`src/rtl/alu_op_sequencer_if.sv`:
```
// -----------------------------------------------------------------------------
// alu_op_sequencer_if
// Bundles every signal between the main control unit and the ALU op sequencer.
//   Handshake : op_valid / op_ready / alu_op, plus flush (abort).
//   Flags     : flag_eq / flag_gt / flag_lt from the ALU comparator.
//   Controls  : alu_ctrl, shifter_ctrl, m_shifter, m_aluout, ulaaux_ctrl,
//               uc_ctrl, uc_op, branch_taken, aluout_we, done, op_err.
// Modports:
//   master - control-unit side (drives handshake and flags, reads controls)
//   slave  - sequencer side
// -----------------------------------------------------------------------------
interface alu_op_sequencer_if #(
  parameter int OP_W = 4
) ();

  logic            flush;
  logic            op_valid;
  logic            op_ready;
  logic [OP_W-1:0] alu_op;
  logic            flag_eq;
  logic            flag_gt;
  logic            flag_lt;
  logic [2:0]      alu_ctrl;
  logic [2:0]      shifter_ctrl;
  logic            m_shifter;
  logic [2:0]      m_aluout;
  logic [1:0]      ulaaux_ctrl;
  logic            uc_ctrl;
  logic [1:0]      uc_op;
  logic            branch_taken;
  logic            aluout_we;
  logic            done;
  logic            op_err;

  modport master (
    output flush, op_valid, alu_op, flag_eq, flag_gt, flag_lt,
    input  op_ready, alu_ctrl, shifter_ctrl, m_shifter, m_aluout, ulaaux_ctrl,
           uc_ctrl, uc_op, branch_taken, aluout_we, done, op_err
  );

  modport slave (
    input  flush, op_valid, alu_op, flag_eq, flag_gt, flag_lt,
    output op_ready, alu_ctrl, shifter_ctrl, m_shifter, m_aluout, ulaaux_ctrl,
           uc_ctrl, uc_op, branch_taken, aluout_we, done, op_err
  );

endinterface

```
`src/rtl/alu_op_sequencer.sv`:
```
// -----------------------------------------------------------------------------
// alu_op_sequencer
// Accepts one ALU opcode per valid/ready handshake and sequences the ALU,
// shifter, auxiliary ALU and ALUOut mux of the multicycle datapath.
// Single-cycle ops and illegal codes run one EXEC cycle; SHIFT_L1, SHIFT_R,
// SHIFT_RA1 and LUI run LOAD -> SHIFT -> WAIT x SHIFT_WAIT -> FIN.
// Ports:
//   clk   - rising-edge clock
//   reset - asynchronous, active-low reset
//   bus   - alu_op_sequencer_if.slave (handshake, flags, control outputs)
// Parameters:
//   OP_W       - opcode width (>= 4); any set bit above [3:0] is illegal
//   SHIFT_WAIT - settle cycles after the shift operate cycle (0..15)
//   CNT_W      - wait counter width, must hold SHIFT_WAIT
// -----------------------------------------------------------------------------
module alu_op_sequencer #(
  parameter int OP_W       = 4,
  parameter int SHIFT_WAIT = 1,
  parameter int CNT_W      = 4
) (
  input  logic                 clk,
  input  logic                 reset,
  alu_op_sequencer_if.slave    bus
);

  typedef enum logic [2:0] {
    S_IDLE,
    S_EXEC,
    S_LOAD,
    S_SHIFT,
    S_WAIT,
    S_FIN
  } state_e;

  // Every registered control output; branch_taken is derived from these.
  typedef struct packed {
    logic [2:0] alu_ctrl;
    logic [2:0] shifter_ctrl;
    logic       m_shifter;
    logic [2:0] m_aluout;
    logic [1:0] ulaaux_ctrl;
    logic       uc_ctrl;
    logic [1:0] uc_op;
    logic       aluout_we;
    logic       done;
    logic       op_err;
  } ctrl_t;

  localparam logic [CNT_W-1:0] WAIT_LOAD =
    CNT_W'((SHIFT_WAIT > 0) ? SHIFT_WAIT - 1 : 0);

  state_e          state_q, state_d;
  logic [CNT_W-1:0] cnt_q, cnt_d;
  logic [OP_W-1:0]  op_q, op_d;
  ctrl_t            ctrl_q, ctrl_d;
  logic             cond;

  function automatic logic op_legal(input logic [OP_W-1:0] op);
    return (op >> 4) == '0;
  endfunction

  function automatic logic op_is_shift(input logic [OP_W-1:0] op);
    return op_legal(op) && (op[3:0] inside {4'd5, 4'd7, 4'd8, 4'd15});
  endfunction

  // Control word for the state being entered, given the latched opcode.
  // Computing it from the next state is what makes the outputs registered
  // yet aligned with the state they belong to.
  function automatic ctrl_t ctrl_for(input state_e st, input logic [OP_W-1:0] op);
    ctrl_t c;
    c = '0;
    case (st)
      S_EXEC: begin
        c.done = 1'b1;
        if (!op_legal(op)) begin
          c.op_err = 1'b1;
        end else begin
          case (op[3:0])
            4'd0, 4'd1, 4'd2, 4'd3: begin
              c.alu_ctrl  = op[2:0];
              c.m_aluout  = 3'b001;
              c.aluout_we = 1'b1;
            end
            4'd4: c.aluout_we = 1'b1;
            4'd6: begin
              c.ulaaux_ctrl = 2'b10;
              c.aluout_we   = 1'b1;
            end
            4'd9: begin
              c.ulaaux_ctrl = 2'b01;
              c.aluout_we   = 1'b1;
            end
            4'd10: begin
              c.alu_ctrl  = 3'b111;
              c.m_aluout  = 3'b011;
              c.aluout_we = 1'b1;
            end
            4'd11, 4'd12, 4'd13, 4'd14: begin
              c.alu_ctrl = 3'b111;
              c.m_aluout = 3'b011;
              c.uc_ctrl  = 1'b1;
              c.uc_op    = 2'(op[3:0] - 4'd11);
            end
            default: ;
          endcase
        end
      end
      S_LOAD, S_SHIFT, S_WAIT, S_FIN: begin
        c.m_aluout  = 3'b010;
        c.m_shifter = (op[3:0] == 4'd15);
        if (st == S_LOAD) begin
          c.shifter_ctrl = 3'b001;
        end else if (st == S_SHIFT) begin
          case (op[3:0])
            4'd7:    c.shifter_ctrl = 3'b011;
            4'd8:    c.shifter_ctrl = 3'b100;
            default: c.shifter_ctrl = 3'b010;
          endcase
        end else if (st == S_FIN) begin
          c.aluout_we = 1'b1;
          c.done      = 1'b1;
        end
      end
      default: ;
    endcase
    return c;
  endfunction

  always_comb begin
    // NOTE: every variable gets a default before any branch, so no path can
    // leave one unassigned and infer a latch.
    state_d = state_q;
    cnt_d   = cnt_q;
    op_d    = op_q;
    if (bus.flush) begin
      // Abort from any state; in IDLE this also blocks acceptance.
      state_d = S_IDLE;
    end else begin
      case (state_q)
        S_IDLE: begin
          if (bus.op_valid) begin
            op_d    = bus.alu_op;
            state_d = op_is_shift(bus.alu_op) ? S_LOAD : S_EXEC;
          end
        end
        S_EXEC:  state_d = S_IDLE;
        S_LOAD:  state_d = S_SHIFT;
        S_SHIFT: begin
          if (SHIFT_WAIT == 0) begin
            state_d = S_FIN;
          end else begin
            state_d = S_WAIT;
            cnt_d   = WAIT_LOAD;
          end
        end
        S_WAIT: begin
          if (cnt_q == '0) state_d = S_FIN;
          else             cnt_d   = cnt_q - 1'b1;
        end
        S_FIN:   state_d = S_IDLE;
        default: state_d = S_IDLE;
      endcase
    end
    ctrl_d = ctrl_for(state_d, op_d);
  end

  // NOTE: sequential state uses non-blocking assignments so every register
  // samples its pre-edge value, independent of statement order.
  always_ff @(posedge clk or negedge reset) begin
    if (!reset) begin
      state_q <= S_IDLE;
      cnt_q   <= '0;
      op_q    <= '0;
      ctrl_q  <= '0;
    end else begin
      state_q <= state_d;
      cnt_q   <= cnt_d;
      op_q    <= op_d;
      ctrl_q  <= ctrl_d;
    end
  end

  // Branch condition follows the live flags during the EXEC cycle.
  always_comb begin
    case (ctrl_q.uc_op)
      2'b00:   cond = bus.flag_eq;
      2'b01:   cond = !bus.flag_eq;
      2'b10:   cond = bus.flag_lt | bus.flag_eq;
      default: cond = bus.flag_gt;
    endcase
  end

  assign bus.branch_taken = (state_q == S_EXEC) && ctrl_q.uc_ctrl && cond;
  assign bus.op_ready     = (state_q == S_IDLE);
  assign bus.alu_ctrl     = ctrl_q.alu_ctrl;
  assign bus.shifter_ctrl = ctrl_q.shifter_ctrl;
  assign bus.m_shifter    = ctrl_q.m_shifter;
  assign bus.m_aluout     = ctrl_q.m_aluout;
  assign bus.ulaaux_ctrl  = ctrl_q.ulaaux_ctrl;
  assign bus.uc_ctrl      = ctrl_q.uc_ctrl;
  assign bus.uc_op        = ctrl_q.uc_op;
  assign bus.aluout_we    = ctrl_q.aluout_we;
  assign bus.done         = ctrl_q.done;
  assign bus.op_err       = ctrl_q.op_err;

endmodule

```
`src/flat_wrapper.sv`:
```
// flat-port wrapper written by rule: the top's interface ports become plain ports
module alu_op_sequencer_flat 
#(
  parameter int OP_W       = 4,
  parameter int SHIFT_WAIT = 1,
  parameter int CNT_W      = 4
)
  (clk, reset, bus_flush, bus_op_valid, bus_alu_op, bus_flag_eq, bus_flag_gt, bus_flag_lt, bus_op_ready, bus_alu_ctrl, bus_shifter_ctrl, bus_m_shifter, bus_m_aluout, bus_ulaaux_ctrl, bus_uc_ctrl, bus_uc_op, bus_branch_taken, bus_aluout_we, bus_done, bus_op_err);
  alu_op_sequencer_if #(.OP_W(OP_W)) bus_i ();
  input  logic clk;
  input  logic reset;
  input wire logic [$bits(bus_i.flush)-1:0] bus_flush;
  input wire logic [$bits(bus_i.op_valid)-1:0] bus_op_valid;
  input wire logic [$bits(bus_i.alu_op)-1:0] bus_alu_op;
  input wire logic [$bits(bus_i.flag_eq)-1:0] bus_flag_eq;
  input wire logic [$bits(bus_i.flag_gt)-1:0] bus_flag_gt;
  input wire logic [$bits(bus_i.flag_lt)-1:0] bus_flag_lt;
  output wire logic [$bits(bus_i.op_ready)-1:0] bus_op_ready;
  output wire logic [$bits(bus_i.alu_ctrl)-1:0] bus_alu_ctrl;
  output wire logic [$bits(bus_i.shifter_ctrl)-1:0] bus_shifter_ctrl;
  output wire logic [$bits(bus_i.m_shifter)-1:0] bus_m_shifter;
  output wire logic [$bits(bus_i.m_aluout)-1:0] bus_m_aluout;
  output wire logic [$bits(bus_i.ulaaux_ctrl)-1:0] bus_ulaaux_ctrl;
  output wire logic [$bits(bus_i.uc_ctrl)-1:0] bus_uc_ctrl;
  output wire logic [$bits(bus_i.uc_op)-1:0] bus_uc_op;
  output wire logic [$bits(bus_i.branch_taken)-1:0] bus_branch_taken;
  output wire logic [$bits(bus_i.aluout_we)-1:0] bus_aluout_we;
  output wire logic [$bits(bus_i.done)-1:0] bus_done;
  output wire logic [$bits(bus_i.op_err)-1:0] bus_op_err;
  assign bus_i.flush = bus_flush;
  assign bus_i.op_valid = bus_op_valid;
  assign bus_i.alu_op = bus_alu_op;
  assign bus_i.flag_eq = bus_flag_eq;
  assign bus_i.flag_gt = bus_flag_gt;
  assign bus_i.flag_lt = bus_flag_lt;
  assign bus_op_ready = bus_i.op_ready;
  assign bus_alu_ctrl = bus_i.alu_ctrl;
  assign bus_shifter_ctrl = bus_i.shifter_ctrl;
  assign bus_m_shifter = bus_i.m_shifter;
  assign bus_m_aluout = bus_i.m_aluout;
  assign bus_ulaaux_ctrl = bus_i.ulaaux_ctrl;
  assign bus_uc_ctrl = bus_i.uc_ctrl;
  assign bus_uc_op = bus_i.uc_op;
  assign bus_branch_taken = bus_i.branch_taken;
  assign bus_aluout_we = bus_i.aluout_we;
  assign bus_done = bus_i.done;
  assign bus_op_err = bus_i.op_err;
  alu_op_sequencer #(.OP_W(OP_W), .SHIFT_WAIT(SHIFT_WAIT), .CNT_W(CNT_W)) u_core (.clk(clk), .reset(reset), .bus(bus_i));
endmodule
```
`config.mk`:
```
export PLATFORM = asap7
export DESIGN_NAME = alu_op_sequencer_flat
export DESIGN_NICKNAME = d
export VERILOG_FILES = /design/src/rtl/alu_op_sequencer_if.sv /design/src/rtl/alu_op_sequencer.sv /design/src/flat_wrapper.sv
export SDC_FILE = /design/constraint.sdc
export NUM_CORES = 1
export LEC_CHECK = 0
export BUFFER_PORTS_ARGS = -buffer_cell BUFx4_ASAP7_75t_R
export CAP_MARGIN = 0
export CORE_MARGIN = 1
export CORE_UTILIZATION = 37
export CORNER = WC
export CTS_CLUSTER_DIAMETER = 8
export CTS_CLUSTER_SIZE = 8
export DETAILED_ROUTE_END_ITERATION = 6
export SLEW_MARGIN = 0
export SYNTH_ARGS = -nofsm -noshare
export SYNTH_HDL_FRONTEND = slang
export SYNTH_SLANG_ARGS = --single-unit
```
`constraint.sdc`:
```
# times in ps, capacitances in fF
create_clock -name clk -period 550 [get_ports clk]
set_input_delay 27.5 -clock clk [delete_from_list [all_inputs] [get_ports clk]]
set_output_delay 27.5 -clock clk [all_outputs]
set_load 1 [all_outputs]
```
# Yosys cells after proc, flatten, opt, wreduce, memory -nomap -nowiden
# Index checks and enable logic that the tools add are counted.
op_classes:
  n_addsub: 2
  eq_ne: 30
  muxes: 27
  bitwise_logic: 2
  reduce_logical: 15
op_table:
  columns: ["op", "count"]
  rows:
  - ["$eq 4x4->1 const B", 10]
  - ["$mux 3", 7]
  - ["$eq 4x3->1 const B", 5]
  - ["$mux 4", 5]
  - ["$pmux 2 s2", 4]
  - ["$eq 3x2->1 const B", 4]
  - ["$pmux 3 s2", 2]
  - ["$pmux 3 s4", 1]
  - ["$reduce_or 4->1", 3]
  - ["$eq 3x3->1 const B", 3]
  - ["$eq 4x2->1 const B", 2]
  - ["$logic_not 4->1", 2]
  - ["$mux 2", 4]
  - ["$pmux 4 s2", 1]
  - ["$reduce_or 8->1", 1]
  - ["$eq 3x1->1 const B", 2]
  - ["$mux 5", 1]
  - ["$reduce_or 5->1", 1]
  - ["$eq 4x1->1 const B", 1]
  - ["$reduce_bool 4->1", 1]
  - ["$sub 4x1->4 const B", 1]
  - ["$logic_not 3->1", 1]
  - ["$pmux 1 s3", 1]
  - ["$reduce_and 3->1", 1]
  - ["other kinds (11)", 12]
word_totals:
  regBits: 27
  in_bits: 11
  output_inout_bits: 20

# Depth between registers and ports, before layout
# Gate-level depths: netlist of run 1.
logic_depth:
  ltp_word: 11
  ltp_mapped: 9
  ltp_nobuf: 7

# Least setup slack after synthesis of run 1
# No wires, ideal clock.
synth_path:
  kind: "flip-flop to flip-flop"
  start: "register u_core.state_q[2]"
  end: "register u_core.ctrl_q, in the netlist u_core.bus.ulaaux_ctrl[1]"
  setup_time_ps: 37.0
  arrival_ps: 447.2
  path_slack_ps: 65.8
  path_stages_with_launch: 9
  path_buffers: 2
  path_cell_list: "DFFASRHQNx1 -> INVx1 -> AND3x1 -> AO32x1 -> OA21x2 -> BUFx3 -> OA211x2 -> BUFx2 -> AND5x1"
synth_rtl:
  columns: ["item", "line_no", "source"]
  rows:
  - ["start, declared", "alu_op_sequencer.sv:52", "state_e state_q, state_d;"]
  - ["start signal, assigned", "alu_op_sequencer.sv:176", "state_q <= state_d;"]
  - ["end signal, assigned", "alu_op_sequencer.sv:179", "ctrl_q <= ctrl_d;"]
  - ["end, declared", "alu_op_sequencer.sv:55", "ctrl_t ctrl_q, ctrl_d;"]

==> Implementation_results.wiki, run 1 <==
{| class="wikitable"
! Metric !! Value
|-
| Clock input transition at the sequential cells of the worst setup and hold paths || around 65 ps
|-
| ANT cells || 0
|-
| Unique cell type count in the Yosys netlist || 30
|-
| Worst vdd rail ir drop || 1.08 mV
|-
| DR WL/cell || roughly 1.4 um
|-
| Total Nets Final || 223
|-
| Total vias in the final route || 1444
|-
| Total power consumption of the routed design || between 0.1 and 0.15 mW
|-
| Syn Inst Count || 152
|-
| Register area share after synthesis || 0.489
|-
| Wire length of the first global-routing pass || 603 um
|-
| Worst path setup slack after routing || 64.8 ps
|-
| Die Footprint || 90.7 um^2
|-
| Number of global-route vias before repair || 1352
|-
| Family with the most delay on the worst path || compound AO/OA/AOI/OAI gates
|-
| FF+latch count, synth || 27
|-
| TNS Setup || 0 ps
|-
| Num rows || 27
|-
| Number of max-capacitance violations reported || 0
|-
| Pre-Repair DR Iteration Count || 2
|-
| Number of max-slew violations in the final report || 0
|-
| Worst setup path category || flop to flop
|-
| Buffers added on ports || 28
|-
| Top library cells by usage in the layout, fill and taps aside || 28 x INVx1, 28 x BUFx4, 27 x DFFASRHQNx1, 27 x TIEHIx1, 14 x AO21x1
|-
| Stage delay of the slowest cell on the critical path || 135 ps
|-
| Die height || 9.52 um
|-
| Final HPWL from detailed placement || 305 um
|-
| Number of buffers between clock root and the deepest sink || 2
|-
| Overflow left after global routing || 0
|-
| Clock H-tree levels || 1
|-
| Tcrit/Tclk final || 0.882
|-
| Avg Synthesized Cell Area || 0.138 um^2
|-
| Cell accounting for the most synthesized area || DFFASRHQNx1
|-
| Largest cells by area after synthesis || DFFASRHQNx1 49%, AO21x1 5.8%, INVx1 5.8%
|-
| Clock sink count || 27
|-
| Finish-stage setup viols || 0
|-
| Min Clock Period, post-route || 485 ps
|-
| Slowest stage cell on the critical path || DFFASRHQNx1
|-
| Sequence of cells on the critical path || AND4x2 -> NAND2x2 -> OAI21x1 -> INVx4 -> OR2x2 -> OA211x2 -> OA21x2
|-
| Initial Util || 0.385
|-
| Final setup skew || between 8 and 9 ps
|-
| Worst min-delay path category || primary input to flop
|-
| CORE AREA || roughly 54 um^2
|-
| Maximum net fanout on the critical path || 8
|-
| Element type at the critical path end || flop
|-
| Startpoint kind of the worst setup timing path || flop
|-
| P per Cell Area || 4060 nW/um^2
|-
| Master cell of the clock root buffer || BUFx2
|-
| Arrival time at the worst endpoint || around 560 ps
|-
| Post-synthesis instance area || 20.9 um^2
|-
| Routed WL || 374 um
|-
| Via density || between 5 and 6
|-
| Dpl ws || ~73 ps
|-
| Status || finished clean
|-
| Number of antenna-violating nets in the routed design || 0
|-
| Post-route DRC violation count || 0
|-
| Die extent in x || about 9.5 um
|-
| Area overhead of the layout relative to synthesis || 28.1%
|-
| Max-slew headroom || 0.438
|-
| Portion of synthesized cell area occupied by the leading cell type || 0.489
|-
| Transition time of the tightest slew-check pin || between 150 and 200 ps
|-
| Data required, critical path || 627 ps
|-
| TritonCTS clock tree || done
|-
| Number of top-level design ports || 31
|-
| Fraction of layout instances using a drive strength above 1 || 0.308
|-
| Iteration-0 DRC Markers || 37
|-
| GRT Util Overall || 0.0523
|-
| Final hold viol count || 0
|-
| Number of buffers created by CTS || 3
|-
| Maximum number of pins on one net before global-route repair || 28
|-
| Clock insertion delay at the later pin of the skew report || between 70 and 80 ps
|-
| RSZ-0062 raised after global routing || no
|-
| Routability congestion estimate || 0.512
|-
| Buf+Inv Stages, Crit Path || 1
|-
| Achievable frequency || between 2 and 2.5 GHz
|-
| Yosys warning count || 1
|-
| Static power due to leakage || ~280 nW
|}
[report_power, final]
group	internal [mW]	switching, mW	leakage, nW
clock network	0.0104	0.0129	7.07
logic	0.0183	0.0196	216
registers	0.0414	0.00591	56.6
[layer usage]
| metal | routed length [um] | vias up | GRT usage | part of all wire |
|---|---|---|---|---|
| M1 | - | 583 | - | - |
| M2 | 148 | 771 | 0.119 | 0.40 |
| M3 | 185 | 70 | 0.102 | 0.49 |
| M4 | 25 | 20 | 0.0147 | 0.067 |
| M5 | 14 | 0 | 0.0197 | 0.037 |
| M6 | 0 | 0 | 0 | 0 |
| M7 | 0 | - | 0 | 0 |
[timing repair]
action	4_1_cts	5_1_grt
hold endpoints to repair	32	0
gates resized for setup	0	0
hold buffers	5	0
setup buffers	0	0
[logic make-up (layout without fill, tap and decap cells)]
kind of cell | Yosys count | count (layout) | synth area share
AND/OR/NAND/NOR | 50 | 50 | 0.224
buffers and inverters | 38 | 70 | 0.100
AO/OA/AOI/OAI | 32 | 32 | 0.159
XOR/XNOR | 3 | 3 | 0.0230
flip-flops | 27 | 27 | 0.489
other | 2 | 29 | 0.00418
[sequential cells by signal, indices dropped and copies added, names as in the netlist]
register                 count
u_core.cnt_q                 4
u_core.op_q                  4
u_core.bus.alu_ctrl          3
u_core.bus.shifter_ctrl      3
u_core.state_q               3
u_core.bus.m_aluout          2
u_core.bus.uc_op             2
u_core.bus.ulaaux_ctrl       2
u_core.bus.aluout_we         1
u_core.bus.done              1
u_core.bus.m_shifter         1
u_core.bus.uc_ctrl           1
[synth_stat cells, drive strengths merged]
cell / n
INV: 31
DFFASRHQN: 27
AO21: 15
AND3: 13
NAND2: 9
AND2: 7
AND4: 7
BUF: 7
OA21: 6
NOR2: 5
OAI21: 3
OR3: 3
XNOR2: 3
AND5: 2
AO32: 2
AOI211: 2
AOI21: 2
OA211: 2
OR2: 2
NAND3: 1
OR4: 1
TIEHI: 1
TIELO: 1
[worst register-to-register path, stage delays in order, from the launching register on]
cell         delay [ps]
DFFASRHQNx1         135
AND4x2               85
NAND2x2              29
OAI21x1              58
INVx4                35
OR2x2                46
OA211x2              62
OA21x2               40
[through the flow]
step / cell area [um^2] / instances / hold WS (ps) / util
after floorplan: 22.1 / 179 / -0.748 / -
after global placement: 26.0 / 256 / 52.7 / 0.479
after detailed placement: 26.0 / 256 / 53.2 / 0.479
after CTS: 26.8 / 265 / 10.0 / 0.494
after global routing: 26.8 / 265 / 9.79 / 0.494
final: 26.8 / 265 / 13.7 / 0.494
[area by class of cell]
type	count	area, um^2
Clock buffer	4	0.423
Fill cell	306	27.5
Inverter	31	1.43
Multi-Input combinational cell	85	8.51
Sequential cell	27	10.2
Tap cell	54	1.57
Tie cell	29	1.27
Timing Repair Buffer	35	3.37
[path summary, 6_finish.rpt]
| path | startpoint | end | slack (ps) | depth (start not counted) |
|---|---|---|---|---|
| hold reg to reg | u_core.cnt_q[2] | u_core.cnt_q[2] | 90 | 1 |
| setup reg to reg | u_core.state_q[2] | u_core.bus.alu_ctrl[0] | 65 | 7 |
| setup / recovery | u_core.state_q[2] | u_core.bus.alu_ctrl[0] | 65 | 7 |
| max in group asynchronous | reset | u_core.op_q[1] | 478 | 3 |
| min in group asynchronous | reset | u_core.cnt_q[1] | 22 | 3 |
| hold / removal | bus_flush | u_core.state_q[1] | 14 | 4 |
Note: power is estimated with default switching activity, not from simulation.
==> run 2: changes to the inputs <==
--- a/config.mk
+++ b/config.mk
@@ -8,11 +8,12 @@
 export BUFFER_PORTS_ARGS = -buffer_cell BUFx4_ASAP7_75t_R
 export CAP_MARGIN = 0
 export CORE_MARGIN = 1
-export CORE_UTILIZATION = 37
+export CORE_UTILIZATION = 55
 export CORNER = WC
 export CTS_CLUSTER_DIAMETER = 8
 export CTS_CLUSTER_SIZE = 8
 export DETAILED_ROUTE_END_ITERATION = 6
+export PLACE_DENSITY = 0.8
 export SLEW_MARGIN = 0
 export SYNTH_ARGS = -nofsm -noshare
 export SYNTH_HDL_FRONTEND = slang
==> Implementation_results.wiki, run 2 (synthesis results as in run 1) <==
{| class="wikitable"
! Metric !! Value
|-
| Status || finished clean
|-
| Final HPWL from detailed placement || 284 um
|-
| Maximum number of pins on one net before global-route repair || 28
|-
| Family with the most delay on the worst path || compound AO/OA/AOI/OAI gates
|-
| Critical Path Start || u_core.state_q[2]
|-
| TritonCTS clock tree || done
|-
| Initial Util || 0.578
|-
| Fraction of layout instances using a drive strength above 1 || 0.308
|-
| Number of antenna-violating nets in the routed design || 0
|-
| Finish-stage setup viols || 0
|-
| Slowest stage cell on the critical path || DFFASRHQNx1
|-
| Cell depth of the worst flop-to-flop path || 7
|-
| Number of max-slew violations in the final report || 0
|-
| Sequence of cells on the critical path || AND4x2 -> NAND2x2 -> OAI21x1 -> INVx4 -> OR2x2 -> OA211x2 -> AO21x2
|-
| RSZ-0062 raised after global routing || no
|-
| Min Clock Period, post-route || a little under 500 ps
|-
| ANT cells || 0
|-
| Startpoint kind of the worst setup timing path || flop
|-
| Worst vdd rail ir drop || roughly 1.5 mV
|-
| Element type at the critical path end || flop
|-
| Stage delay of the slowest cell on the critical path || 137 ps
|-
| Clock sink count || 27
|-
| Post-route DRC violation count || 0
|-
| Total vias in the final route || 1474
|-
| Die extent in x || 8.17 um
|-
| Number of buffers added to fix hold violations after cts || 5
|-
| Number of top-level design ports || 31
|-
| Worst Hold End || u_core.state_q[1]
|-
| Wire length of the first global-routing pass || 605 um
|-
| Total Nets Final || 223
|-
| Die Footprint || 66.7 um^2
|-
| Final setup skew || just under 8 ps
|-
| Area overhead of the layout relative to synthesis || 26.1%
|-
| DR WL/cell || 1.40 um
|-
| CORE AREA || about 36 um^2
|-
| Master cell of the clock root buffer || BUFx2
|-
| Routed WL || 356 um
|-
| Maximum net fanout on the critical path || 8
|-
| Tcrit/Tclk final || 0.894
|-
| Worst path setup slack after routing || 58.5 ps
|-
| Num rows || 22
|-
| Data required, critical path || 629 ps
|-
| Number of buffers created by CTS || 3
|-
| GRT Util Overall || 0.0705
|-
| Pre-Repair DR Iteration Count || 3
|-
| Dpl ws || 71.8 ps
|-
| Number of global-route vias before repair || 1375
|-
| Cells resized by post-CTS repair || 0
|-
| Number of max-capacitance violations reported || 0
|-
| Via density || 5.78
|-
| Worst min-delay path category || primary input to flop
|-
| Cells on Worst Hold Path || 4
|-
| # Post-CTS Setup Buffers || 0
|-
| Top library cells by usage in the layout, fill and taps aside || 28 x INVx1, 28 x BUFx4, 27 x DFFASRHQNx1, 27 x TIEHIx1, 14 x AO21x1
|-
| Buf+Inv Stages, Crit Path || 1
|-
| Buffers added on ports || 28
|-
| P per Cell Area || slightly below 4000 nW/um^2
|-
| Achievable frequency || a little over 2 GHz
|-
| Iteration-0 DRC Markers || 35
|-
| Overflow left after global routing || 0
|-
| Routability congestion estimate || about 0.49
|-
| Worst setup path category || flop to flop
|-
| Static power due to leakage || between 200 and 300 nW
|-
| TNS Setup || 0 ps
|-
| Reg2reg start || u_core.state_q[2]
|-
| Arrival time at the worst endpoint || 571 ps
|-
| Clock insertion delay at the later pin of the skew report || 78 ps
|-
| Final hold viol count || 0
|-
| Worst hold path startpoint || bus_flush
|-
| R2R Setup Slk || 58 ps
|-
| Clock H-tree levels || 1
|-
| Max-slew headroom || 0.449
|-
| Number of buffers between clock root and the deepest sink || 2
|-
| Transition time of the tightest slew-check pin || between 150 and 200 ps
|-
| Worst R2R End || u_core.bus.m_aluout[1]
|-
| Top Registers || u_core.cnt_q: 4 flops, u_core.op_q: 4 flops
|-
| Die height || 8.17 um
|-
| Clock input transition at the sequential cells of the worst setup and hold paths || 71 ps
|}
==> run 2: final cells by class <==
type / instances / area, um^2
flip-flops and latches: 27 / 10.2
fillers: 185 / 9.84
multi-input cells: 85 / 8.51
repair buffers: 35 / 3.37
inverters: 31 / 1.43
well taps: 44 / 1.28
tie cells: 29 / 1.27
clock buffers: 3 / 0.219
clock inverters: 1 / 0.0875
==> run 2: tightest hold or removal path, delay by kind of cell <==
family | cells | cell delay (ps)
AO/OA/AOI/OAI | 1 | 16
buffers and inverters | 3 | 78
==> run 2: worst max-delay path by stage <==
stage,endpoint,slack [ps],cells past startpoint
2_1_floorplan,u_core.bus.ulaaux_ctrl[1],66,8
4_1_cts,u_core.bus.m_aluout[1],63,7
6_report,u_core.bus.m_aluout[1],58,7
3_3_place_gp,u_core.bus.ulaaux_ctrl[1],81,7
3_5_place_dp,u_core.bus.m_aluout[1],72,7
5_1_grt,u_core.bus.m_aluout[1],43,7
==> run 2: stage by stage <==
stage	utilization	hold WS, ps	power, mW	instances	area [um^2]
final	0.728	9.04	0.105	255	26.4
after global routing	0.728	5.70	0.109	255	26.4
after CTS	0.728	7.18	0.105	255	26.4
after detailed placement	0.710	52.5	0.0860	246	25.7
after global placement	0.710	52.7	0.0851	246	25.7
after floorplan	-	-0.748	0.0774	179	22.1
==> run 2: metal layers <==
layer  up-vias  wire, um  global-route usage
M7           -         0                   0
M6           0         0                   0
M5           0        14              0.0299
M4          16        39              0.0204
M3          98       175               0.141
M2         777       127               0.155
M1         583         -                   -
==> run 2: report_power, final <==
group / switching [mW] / internal, mW
Sequential: 0.00607 / 0.0414
Combinational: 0.0194 / 0.0183
Clock: 0.0139 / 0.00527
==> run 3: changes to the inputs <==
--- a/config.mk
+++ b/config.mk
@@ -5,15 +5,18 @@
 export SDC_FILE = /design/constraint.sdc
 export NUM_CORES = 1
 export LEC_CHECK = 0
+export ABC_AREA = 1
+export ABC_CLOCK_PERIOD_IN_PS = 550
 export BUFFER_PORTS_ARGS = -buffer_cell BUFx4_ASAP7_75t_R
 export CAP_MARGIN = 0
 export CORE_MARGIN = 1
-export CORE_UTILIZATION = 55
+export CORE_UTILIZATION = 56
 export CORNER = WC
 export CTS_CLUSTER_DIAMETER = 8
 export CTS_CLUSTER_SIZE = 8
 export DETAILED_ROUTE_END_ITERATION = 6
-export PLACE_DENSITY = 0.8
+export MAX_ROUTING_LAYER = M5
+export PLACE_DENSITY = 0.81
 export SLEW_MARGIN = 0
 export SYNTH_ARGS = -nofsm -noshare
 export SYNTH_HDL_FRONTEND = slang
==> Implementation_results.wiki, run 3 <==
{| class="wikitable"
! Metric !! Value
|-
| Total Nets Final || between 200 and 250
|-
| Most frequent standard cell in the layout excluding fill and tap cells || INVx1
|-
| Worst setup path category || flop to flop
|-
| Worst hold path startpoint || bus_alu_op[2]
|-
| Portion of synthesized cell area occupied by the leading cell type || 0.448
|-
| GRT Util Overall || 0.0893
|-
| Pre-Repair DR Iteration Count || 2
|-
| P per Cell Area || 3490 nW/um^2
|-
| M3 WL post-DR || 195 um
|-
| Initial Util || 0.582
|-
| Num rows || 23
|-
| Primary FF master, synth || DFFASRHQNx1
|-
| Worst R2R End || u_core.bus.alu_ctrl[0]
|-
| Wire length on M2 || ~120 um
|-
| Detailed-routed wire length on M4 || between 20 and 25 um
|-
| TritonCTS clock tree || done
|-
| Unique cell type count in the Yosys netlist || 25
|-
| Avg Synthesized Cell Area || 0.133 um^2
|-
| Number of buffers between clock root and the deepest sink || 2
|-
| Cells on Worst Hold Path || 3
|-
| Worst Hold End || u_core.op_q[2]
|-
| Max-slew headroom || 0.440
|-
| Min Clock Period, post-route || 483 ps
|-
| Die extent in x || 8.39 um
|-
| Number of top-level design ports || 31
|-
| Tcrit/Tclk final || 0.878
|-
| Worst vdd rail ir drop || between 1 and 1.5 mV
|-
| Syn Inst Count || 172
|-
| Maximum number of pins on one net before global-route repair || 28
|-
| Data required, critical path || between 500 and 600 ps
|-
| Cell accounting for the most synthesized area || DFFASRHQNx1
|-
| Clock H-tree levels || 1
|-
| Via density || 5.27
|-
| RSZ-0062 raised after global routing || no
|-
| Status || finished clean
|-
| R2R Setup Slk || 67 ps
|-
| Register area share after synthesis || 0.448
|-
| CORE AREA || 39.2 um^2
|-
| Worst min-delay path category || primary input to flop
|-
| Clock sink count || 27
|-
| Area overhead of the layout relative to synthesis || 24.6%
|-
| Clock insertion delay at the later pin of the skew report || 77 ps
|-
| Cells resized by post-CTS repair || 0
|-
| Transition time of the tightest slew-check pin || 179 ps
|-
| Top cells by count, synth || 42 x INVx1, 27 x DFFASRHQNx1, 18 x NOR2x1
|-
| Fraction of layout instances using a drive strength above 1 || 0.252
|-
| Buffers added on ports || 28
|-
| Finish-stage setup viols || 0
|-
| Die Footprint || 70.3 um^2
|-
| Most numerous cell in the Yosys netlist || INVx1
|-
| Async set-reset flop share out of synthesis || 1.00
|-
| Master cell of the clock root buffer || BUFx2
|-
| Wire length of the first global-routing pass || 609 um
|-
| ANT cells || 0
|-
| Top library cells by usage in the layout, fill and taps aside || 42 x INVx1, 28 x BUFx4, 27 x DFFASRHQNx1, 27 x TIEHIx1, 18 x NOR2x1
|-
| Post-synthesis instance area || 22.8 um^2
|-
| Element type at the critical path end || flop
|-
| Number of max-capacitance violations reported || 0
|-
| TNS Setup || 0 ps
|-
| Number of max-slew violations in the final report || 0
|-
| Die height || 8.39 um
|-
| Final hold slack || 3.93 ps
|-
| Number of buffers created by CTS || 3
|-
| Arrival time at the worst endpoint || roughly 530 ps
|-
| Startpoint kind of the worst setup timing path || flop
|-
| Iteration-0 DRC Markers || 41
|-
| Final HPWL from detailed placement || 304 um
|-
| Final setup skew || 8.97 ps
|-
| Clock input transition at the sequential cells of the worst setup and hold paths || 72 ps
|-
| Number of global-route vias before repair || 1454
|-
| Yosys warning count || 1
|-
| Total vias in the final route || ~1500
|-
| Largest cells by area after synthesis || DFFASRHQNx1 45%, OAI21x1 8.7%, INVx1 8.0%
|-
| Static power due to leakage || 295 nW
|-
| DR WL/cell || 1.30 um
|-
| Overflow left after global routing || 0
|-
| Cell depth of the worst flop-to-flop path || 8
|-
| Final hold viol count || 0
|-
| Top Registers || u_core.cnt_q: 4 flops, u_core.op_q: 4 flops
|-
| Routed WL || approximately 360 um
|-
| Maximum net fanout on the critical path || 10
|-
| Reg2reg start || u_core.state_q[2]
|-
| Post-route DRC violation count || 0
|-
| Number of antenna-violating nets in the routed design || 0
|-
| Achievable frequency || approximately 2.1 GHz
|-
| Routability congestion estimate || 0.557
|-
| FF+latch count, synth || 27
|}
run 3: cell count changes in the layout (fill, tap and decap cells not counted), moves of 7 or more:
cell     before  now
OAI21x1       3   17
INVx1        28   42
NOR2x1        5   18
NAND2x1       8   15
AO21x1       14    4
AND3x1       13    3
run 3: timing repair:
item | CTS | global route
setup buffers | 0 | 0
hold endpoints to repair | 28 | 0
hold buffers | 3 | 0
run 3: logic make-up after synthesis:
family                 after synthesis  synth area share
AO/OA/AOI/OAI                       30             0.149
XOR/XNOR                             2            0.0140
AND/OR/NAND/NOR                     63             0.287
buffers and inverters               48            0.0983
flip-flops                          27             0.448
other                                2           0.00383
run 3: per-stage QoR:
| step | util | instances | worst slack (ps) | instance area, um^2 | total power [mW] |
|---|---|---|---|---|---|
| 2_1_floorplan | - | 199 | 103 | 24.0 | 0.0723 |
| 6_report | 0.725 | 276 | 67.0 | 28.5 | 0.0992 |
| 3_5_place_dp | 0.712 | 269 | 76.2 | 27.9 | 0.0813 |
| 5_1_grt | 0.725 | 276 | 46.9 | 28.5 | 0.104 |
| 3_3_place_gp | 0.712 | 269 | 82.6 | 27.9 | 0.0806 |
| 4_1_cts | 0.725 | 276 | 65.0 | 28.5 | 0.100 |
run 3: where the power goes:
part	switching (mW)	internal, mW	total (mW)
clock	0.0136	0.00527	0.0189
combinational	0.0262	0.0168	0.0432
sequential	0.00215	0.0349	0.0371
total	0.0420	0.0570	0.0992
run 3: critical path, cell delays in order (launching register included):
cell and delay [ps]:
DFFASRHQNx1 132, NAND2x2 50, NOR3x1 59, NAND3x1 48, NAND2x2 42, AND2x4 47
NOR2x2 23, NOR2x2 27, AOI21x1 22
run 3: cell type report:
type                       instances  area [um^2]
clock buffer                       3        0.219
clock inverter                     1       0.0875
fill                             201         10.8
inverter                          44         1.95
multi-input combinational         95         10.3
sequential                        27         10.2
tap                               46         1.34
tie                               29         1.27
timing repair buffer              31         3.08
run 3: worst max path at each step:
stage                 startpoint                     end  cells past startpoint  slack, ps
2_1_floorplan  u_core.state_q[2]  u_core.bus.m_aluout[1]                      8        103
3_3_place_gp   u_core.state_q[2]     u_core.bus.uc_op[0]                      8         83
3_5_place_dp   u_core.state_q[2]     u_core.bus.uc_op[0]                      8         76
4_1_cts        u_core.state_q[2]  u_core.bus.alu_ctrl[0]                      8         65
5_1_grt        u_core.state_q[1]     u_core.bus.uc_op[0]                      8         47
6_report       u_core.state_q[2]  u_core.bus.alu_ctrl[0]                      8         67
run 3: per-layer routing:
| metal | share of wire | vias up | global-route usage |
|---|---|---|---|
| M1 | - | 599 | - |
| M2 | 0.33 | 771 | 0.141 |
| M3 | 0.54 | 60 | 0.150 |
| M4 | 0.067 | 25 | 0.0126 |
| M5 | 0.061 | 0 | 0.0290 |
| M6 | 0 | 0 | - |
| M7 | 0 | - | - |
